==> config.mk <==
export PLATFORM = asap7
export DESIGN_NAME = rvfi_env_monitor
export DESIGN_NICKNAME = d
export VERILOG_FILES = /design/src/rtl/rvfi_env_monitor.sv
export SDC_FILE = /design/constraint.sdc
export NUM_CORES = 1
export LEC_CHECK = 0
export ABC_AREA = 1
export BUFFER_PORTS_ARGS = -buffer_cell BUFx4_ASAP7_75t_R
export CAP_MARGIN = 10
export CELL_PAD_IN_SITES_DETAIL_PLACEMENT = 0
export CELL_PAD_IN_SITES_GLOBAL_PLACEMENT = 2
export CORE_UTILIZATION = 21
export CORNER = BC
export DETAILED_ROUTE_END_ITERATION = 12
export PLACE_DENSITY = 0.88
export SLEW_MARGIN = 20
export SYNTH_ARGS = -nofsm -noshare
export SYNTH_HDL_FRONTEND = slang
export SYNTH_SLANG_ARGS = --single-unit
==> constraint.sdc <==
# times in ps, capacitances in fF
create_clock -name clk -period 214 [get_ports clk]
set_clock_uncertainty 5 [all_clocks]
set_input_delay 10.7 -clock clk [delete_from_list [all_inputs] [get_ports clk]]
set_output_delay 10.7 -clock clk [all_outputs]
set_load 2 [all_outputs]
==> src/rtl/rvfi_env_monitor.sv <==
`default_nettype none
// ============================================================================
// Module      : rvfi_env_monitor
// Description : Environment monitor for the sentinel formal harness. Tracks
//               Wishbone stall/ack latency, trap-nesting depth and retired
//               shift amounts, and raises per-cycle violation flags.
// Revision    : 1.0 - initial release
// ============================================================================
module rvfi_env_monitor #(
    parameter int MAX_WAIT  = 4,
    parameter int MIN_LAT   = 1,
    parameter int MAX_NEST  = 2,
    parameter int SHIFT_EN  = 1,
    parameter int SHIFT_MAX = 2,
    parameter int CNT_W     = 4
) (
    input  logic                           clk,
    input  logic                           rst,
    input  logic                           bus__cyc,
    input  logic                           bus__stb,
    input  logic                           bus__ack,
    input  logic                           rvfi_valid,
    input  logic                           rvfi_trap,
    input  logic [31:0]                    rvfi_insn,
    input  logic [31:0]                    rvfi_rs2_rdata,
    output logic [CNT_W-1:0]               wait_cnt,
    output logic [$clog2(MAX_NEST+1):0]    nest_depth,
    output logic                           ack_permitted,
    output logic                           early_ack,
    output logic                           wait_violation,
    output logic                           nest_violation,
    output logic                           shift_violation,
    output logic                           env_ok,
    output logic                           violation_sticky
);

    localparam int                 NEST_W      = $clog2(MAX_NEST+1) + 1;
    localparam logic [CNT_W-1:0]   c_MIN_LAT   = CNT_W'(MIN_LAT);
    localparam logic [CNT_W-1:0]   c_MAX_WAIT  = CNT_W'(MAX_WAIT);
    localparam logic [NEST_W-1:0]  c_MAX_NEST  = NEST_W'(MAX_NEST);
    localparam logic [31:0]        c_SHIFT_MAX = 32'(SHIFT_MAX);
    localparam logic [31:0]        c_MRET      = 32'h3020_0073;

    logic [CNT_W-1:0]  r_wait_cnt;
    logic [NEST_W-1:0] r_nest_depth;
    logic              r_sticky;

    logic              w_req;
    logic              w_stall;
    logic              w_is_mret;
    logic [6:0]        w_opcode;
    logic [2:0]        w_funct3;
    logic              w_shift_f3;
    logic              w_shift_violation;

    assign w_req      = bus__cyc & bus__stb;
    assign w_stall    = w_req & ~bus__ack;
    assign w_is_mret  = (rvfi_insn == c_MRET);
    assign w_opcode   = rvfi_insn[6:0];
    assign w_funct3   = rvfi_insn[14:12];
    assign w_shift_f3 = (w_funct3 == 3'b001) || (w_funct3 == 3'b101);

    generate
        if (SHIFT_EN != 0) begin : g_shift_on
            logic w_imm_shift;
            logic w_reg_shift;
            // Immediate shamt is zero-extended so SHIFT_MAX above 31 never flags.
            assign w_imm_shift = (w_opcode == 7'b0010011) && w_shift_f3 &&
                                 ({27'd0, rvfi_insn[24:20]} >= c_SHIFT_MAX);
            assign w_reg_shift = (w_opcode == 7'b0110011) && w_shift_f3 &&
                                 (rvfi_rs2_rdata >= c_SHIFT_MAX);
            assign w_shift_violation = rvfi_valid & (w_imm_shift | w_reg_shift);
        end else begin : g_shift_off
            logic w_unused_shift;
            assign w_unused_shift    = ^{rvfi_rs2_rdata, w_opcode, w_shift_f3};
            assign w_shift_violation = 1'b0;
        end
    endgenerate

    assign wait_cnt         = r_wait_cnt;
    assign nest_depth       = r_nest_depth;
    assign violation_sticky = r_sticky;

    assign ack_permitted   = w_req & (r_wait_cnt >= c_MIN_LAT);
    assign early_ack       = bus__ack & w_req & (r_wait_cnt < c_MIN_LAT);
    assign wait_violation  = w_stall & (r_wait_cnt >= c_MAX_WAIT);
    assign nest_violation  = (r_nest_depth >= c_MAX_NEST);
    assign shift_violation = w_shift_violation;
    assign env_ok          = ~(early_ack | wait_violation | nest_violation | w_shift_violation);

    always_ff @(posedge clk) begin
        if (rst) begin
            r_wait_cnt   <= '0;
            r_nest_depth <= '0;
            r_sticky     <= 1'b0;
        end else begin
            if (w_stall) begin
                if (r_wait_cnt != {CNT_W{1'b1}}) begin
                    r_wait_cnt <= r_wait_cnt + CNT_W'(1);
                end
            end else begin
                r_wait_cnt <= '0;
            end

            // A trapping MRET is a trap; only a clean MRET unwinds a level.
            if (rvfi_valid && rvfi_trap) begin
                if (r_nest_depth != {NEST_W{1'b1}}) begin
                    r_nest_depth <= r_nest_depth + NEST_W'(1);
                end
            end else if (rvfi_valid && w_is_mret && (r_nest_depth != '0)) begin
                r_nest_depth <= r_nest_depth - NEST_W'(1);
            end

            r_sticky <= r_sticky | ~env_ok;
        end
    end

endmodule
`default_nettype wire

==> metrics.txt, run 1 <==
pin count of the biggest net entering global routing 7; Global Route Usage Sum 4.055%; leakage 15.66 nW; P&R area growth vs syn 74.71%; Final nets 295; crit start category flop; number of I/O port buffers 83; DRC errors left 0; # hold bufs at CTS 1; Max Root-Sink Buffers 2; Critical R2R Launch nest_depth[1]; sequential area share after synthesis 16.58%; Reg clk slew, reported paths 12 ps; Worst setup EP type output port; Final ANT Viol Nets 0; final setup margin 32.11 ps; Critical-path top delay cell DFFHQNx1; IO Pins 85; worst-margin pin slew 41.45 ps; Gate power share 51.0%; slowest stage delay, CP 43 ps; commonest non-fill, non-tap cell in the layout BUFx4; CP arrival 166 ps; gr ovfl total 0; Seq pwr share 30.3%; final WL 338 µm; floorplan core area 66.05 µm²; Internal Pwr Total 144.7 µW; Inserted Clock Buffers 3; Setup TNS Final 0 ps; Vias 1294; crit path time final 181.9 ps; die height 10.19 µm; 1st-iter DRT viols 9; CTS tree built; Max transition margin 87.05%; origin of the worst setup path wait_cnt[1]; H-tree depth 1; clock network power share 18.6%; Psw 63.55 µW; filler-free cell count of the finished design 282; cells after synthesis 135; diode count 0; CTS Root Cell BUFx2; routability-driven placement congestion ratio 0.5285; first-pass GRT wire length 542 µm; FILL cells 356; max_cap viols 0; Sw Ratio 30.51%; share of cells above drive strength 1 53.15%; crit-path most repeated cell AOI21x1; status finished, final reports clean; required time of the critical path 198 ps; Clk Latency, worst-skew pair 28 ps; vias in the first global route 1426; Max Fclk 5.498 GHz; Max VDD drop 1508 µV; HPWL after DPL 331.8 µm; die width 10.19 µm; Seq cells post-synth 8; clk sink count 8; drt wl/cell 1.199 µm; Cell Pwr Density 8474 nW/µm²; hold path startpoint rst; final setup fails 0; total setup buffers inserted after CTS 0; Synth Cell Area 14.07 µm²; Cell variety after synth 20; RSZ-0062 raised after global routing no; # rows 30; top-area cell type share of the netlist area 23.63%; post-cts gate resize count 0; Setup Crit Path Kind reg2out; post-synth top area cell NOR2x1; Synth area leaders NOR2x1 24%, DFFHQNx1 17%, NAND2x1 11%, AND2x2 8.1%, NOR2x2 7.3%; commonest non-fill, non-tap cells in the layout 83 x BUFx4, 38 x NOR2x1, 20 x INVx1; Post-Route Utilization 37.22%; final max-slew violation count 0; worst-path maximum fanout 3; Mapped Nets 206; Via density 4.589; syn avg cell area 0.1042 µm²; Hold Crit Class in2reg; starting density of the core 21.30%; dpl ws 50.05 ps; Top delay family on crit path simple AND/OR/NAND/NOR gates; fin crit share 85.00%; CP bufs+invs 1; CP Cell Sequence AND2x2 -> AND3x1 -> AOI21x1 -> NAND2x1 -> AOI21x1 -> BUFx4; area of the die 103.7 µm²; Inst Count DP 278; DR pass1 iterations 2; Fin. Hold Viols 0; synth warn 1
-- logic make-up after synthesis --
kind of cell	count (synthesis)	synth area share, %
xor gates and xnor gates	2	2.280
and+or+nand+nor	90	63.83
AOI/OAI and AO/OA	14	10.57
buffers and inverters	21	6.736
DFF	8	16.58
-- synth_stat cells --
library cell and number:
AND2x2 13, INVx1 20, DFFHQNx1 8, AO21x1 4, AND4x1 2, NAND2x1 17
AOI21x1 3, NOR3x1 1, OA211x2 1, INVx3 1, AND2x4 1, NAND2x2 4
AND3x1 2, OA21x2 2, NAND3x1 4, NOR2x1 38, OR4x1 1, XOR2x2 2
NOR2x2 7, OAI21x1 4
-- per-layer routing --
metal | track usage [%] | routed length (µm) | vias up
M1 | - | - | 586
M2 | 7.277 | 117 | 568
M3 | 7.152 | 122 | 98
M4 | 3.065 | 54 | 42
M5 | 2.729 | 44 | 0
M6 | 0 | 0 | 0
M7 | 0 | 0 | -
-- final cells by class --
class                      count  area [µm²]  area share, %
tap                           60       1.750          7.117
timing repair buffer          84       8.544          34.76
clock buffer                   3      0.2187         0.8897
sequential                     8       2.333          9.490
inverter                      21      0.9477          3.855
multi-input combinational    106       10.79          43.89
-- power by group through the flow --
stage | Clock (mW) | Sequential [mW] | Combinational, mW
after floorplan | 0 | 0.0646 | 0.0447
after global placement | 0 | 0.0648 | 0.106
after detailed placement | 0 | 0.0648 | 0.107
after CTS | 0.0394 | 0.0632 | 0.108
after global routing | 0.0418 | 0.0633 | 0.111
final | 0.0388 | 0.0631 | 0.106
-- state kept, by name (all words and copies together) (netlist names) --
| register | flops |
|---|---|
| violation_sticky | 1 |
| nest_depth | 3 |
| wait_cnt | 4 |
-- tightest hold or removal path, stage by stage --
cell,delay [ps]
BUFx2,10
BUFx4,18
AOI21x1,6
-- through the flow --
step	area [µm²]	power (mW)	hold WS [ps]
2_1_floorplan	14.07	0.1093	0.4344
6_report	24.58	0.2083	0.6977
3_3_place_gp	24.29	0.1711	19.01
3_5_place_dp	24.29	0.1718	19.36
4_1_cts	24.58	0.2101	0.5223
5_1_grt	24.58	0.2157	0.1127
-- path summary, 6_finish.rpt --
check / to / slack [ps] / cells after the start
worst max-delay path: env_ok / 32 / 6
worst min-delay path: violation_sticky / 0.7 / 3
worst max register to register: nest_depth[0] / 56 / 7
worst min register to register: violation_sticky / 31 / 1
No activity file was read; power rests on OpenSTA's default activity.
==> run 2, diff against run 1 <==
--- a/config.mk
+++ b/config.mk
@@ -10,10 +10,10 @@
 export CAP_MARGIN = 10
 export CELL_PAD_IN_SITES_DETAIL_PLACEMENT = 0
 export CELL_PAD_IN_SITES_GLOBAL_PLACEMENT = 2
-export CORE_UTILIZATION = 21
+export CORE_UTILIZATION = 19
 export CORNER = BC
 export DETAILED_ROUTE_END_ITERATION = 12
-export PLACE_DENSITY = 0.88
+export PLACE_DENSITY = 0.84
 export SLEW_MARGIN = 20
 export SYNTH_ARGS = -nofsm -noshare
 export SYNTH_HDL_FRONTEND = slang
==> constraint.sdc (replaced) <==
# times in ps, capacitances in fF
create_clock -name clk -period 160 [get_ports clk]
set_clock_uncertainty 5 [all_clocks]
set_input_delay 8 -clock clk [delete_from_list [all_inputs] [get_ports clk]]
set_output_delay 8 -clock clk [all_outputs]
set_load 2 [all_outputs]
==> run 2 against run 1 <==
  * Sequential power grew 32%
  * Via count up 2.9%
  * Largest power group unchanged
  * Global-route usage about the same
  * Clock-buffer cell count unchanged
  * Critical path type unchanged
  * The flow now finishes with violations (setup timing)
  * Combinational power increased by 42%
  * Final cell count is 3.9% higher
  * Utilization is 1.4 points lower
  * Sequential cell count did not move
==> metrics.txt, run 2 (synthesis results as in run 1) <==
crit start category flop; number of I/O port buffers 83 (unchanged); Max transition margin 88.33% (+1.3 points); floorplan core area 71.41 µm² (+8.1%); Inserted Clock Buffers 3 (unchanged); worst hold slack 10.33 ps (+9.633 ps); violated checks setup timing; Final ANT Viol Nets 0 (unchanged); FILL cells 382 (+7.3%); fin crit share 102.7%; status finished, violations left; DR pass1 iterations 3 (+1); Final nets 304 (+3.1%); Hold Crit Class in2reg; CTS tree built; die height 10.61 µm (+4.1%); Post-Route Utilization 35.77% (-1.4 points); area of the die 112.5 µm² (+8.4%); CTS Root Cell BUFx2; first-pass GRT wire length 574 µm (+5.9%); Via density 4.543 (-1.0%); Setup Crit Path Kind reg2out; die width 10.61 µm (+4.1%); routability-driven placement congestion ratio 0.5203 (-1.6%); Reg clk slew, reported paths 11 ps (about the same); RSZ-0062 raised after global routing yes; Fin. Hold Viols 0 (unchanged); Clk Latency, worst-skew pair 27 ps (about the same); clk sink count 8 (unchanged); final setup fails 1 (+1); CP arrival 151 ps (-15 ps); Cell Pwr Density 11130 nW/µm² (+31%); crit path time final 164.4 ps; Max Fclk 6.084 GHz; pin count of the biggest net entering global routing 7 (unchanged); drt wl/cell 1.171 µm (-2.3%); # rows 31 (+3.3%); commonest non-fill, non-tap cell in the layout BUFx4; HPWL after DPL 339.1 µm (+2.2%); required time of the critical path 147 ps (-51 ps); commonest non-fill, non-tap cells in the layout 82 x BUFx4, 38 x NOR2x1, 20 x INVx1; DRC errors left 0 (unchanged); 1st-iter DRT viols 6 (-3); final max-slew violation count 0 (unchanged); max_cap viols 0 (unchanged); gr ovfl total 0 (unchanged); leakage 16.80 nW (+7.3%); diode count 0 (unchanged); final setup margin -4.357 ps (-36.47 ps); vias in the first global route 1463 (+2.6%); worst-path maximum fanout 3 (unchanged); starting density of the core 19.70% (-1.6 points); IO Pins 85 (unchanged); Worst setup EP type output port; share of cells above drive strength 1 55.41% (+2.3 points); Global Route Usage Sum 4.013% (-0.042 points); final WL 343 µm (+1.5%); Max VDD drop 1779 µV (+18%); Vias 1331 (+2.9%); max FFs per register 4 (unchanged); worst-margin pin slew 37.36 ps (-4.089 ps); H-tree depth 1 (unchanged); P&R area growth vs syn 81.55%; Max Root-Sink Buffers 2 (unchanged)
[run 2: cell types whose count changed in the layout (fill, tap and decap cells not counted), sizes merged]
cell,delta
BUF,+9
[run 2: final timing paths]
check,startpoint,end,slack (ps),depth (start not counted)
hold / removal,rst,violation_sticky,10,4
setup / recovery,wait_cnt[1],env_ok,-4,6
setup reg to reg,nest_depth[1],nest_depth[1],7,8
hold reg to reg,violation_sticky,violation_sticky,31,1
[run 2: timing repair]
item | 4_1_cts | 5_1_grt
cloned | 0 | 0
hold buffers | 2 | 0
hold endpoints to repair | 1 | 0
pin swaps | 2 | 2
setup endpoints to repair | 2 | 2
gates resized for setup | 3 | 0
setup buffers | 3 | 1
[run 2: routing by layer]
layer	wire length [µm]	global-route usage, %	share of wire, %	vias up
M1	-	-	-	604
M2	119	7.201	35	586
M3	124	6.696	36	103
M4	63	3.338	18	38
M5	37	2.869	11	0
M6	0	0	0	0
M7	0	0	0	-
[run 2: where the power goes]
group | internal (mW) | switching, mW
logic | 0.0945 | 0.0568
clock network | 0.0251 | 0.0246
registers | 0.0801 | 0.00314
[run 2: area by class of cell]
cell class / count / area (µm²) / area share (%)
multi-input combinational: 106 / 10.91 / 42.69
clock buffer: 3 / 0.2187 / 0.8562
sequential: 8 / 2.333 / 9.132
timing repair buffer: 93 / 9.331 / 36.53
tap: 62 / 1.808 / 7.078
inverter: 21 / 0.9477 / 3.710
[run 2: worst max-delay path, cell delays in order, from the launching register on]
cell and delay [ps]:
DFFHQNx1 39, AND2x2 19, AND3x4 20, AOI21x1 8, NAND2x1 11, AOI21x1 11
BUFx4f 16
[run 2: through the flow]
stage	area (µm²)	TNS (ps)	power, mW	setup WS (ps)	cells
finish	25.54	-4.357	0.2842	-4.357	293
global route	25.54	-11.98	0.2936	-11.24	293
CTS	25.46	-7.419	0.2865	-7.419	292
detailed placement	24.70	0	0.2330	5.194	284
global placement	24.70	0	0.2324	5.667	284
floorplan	14.07	0	0.1462	3.579	135
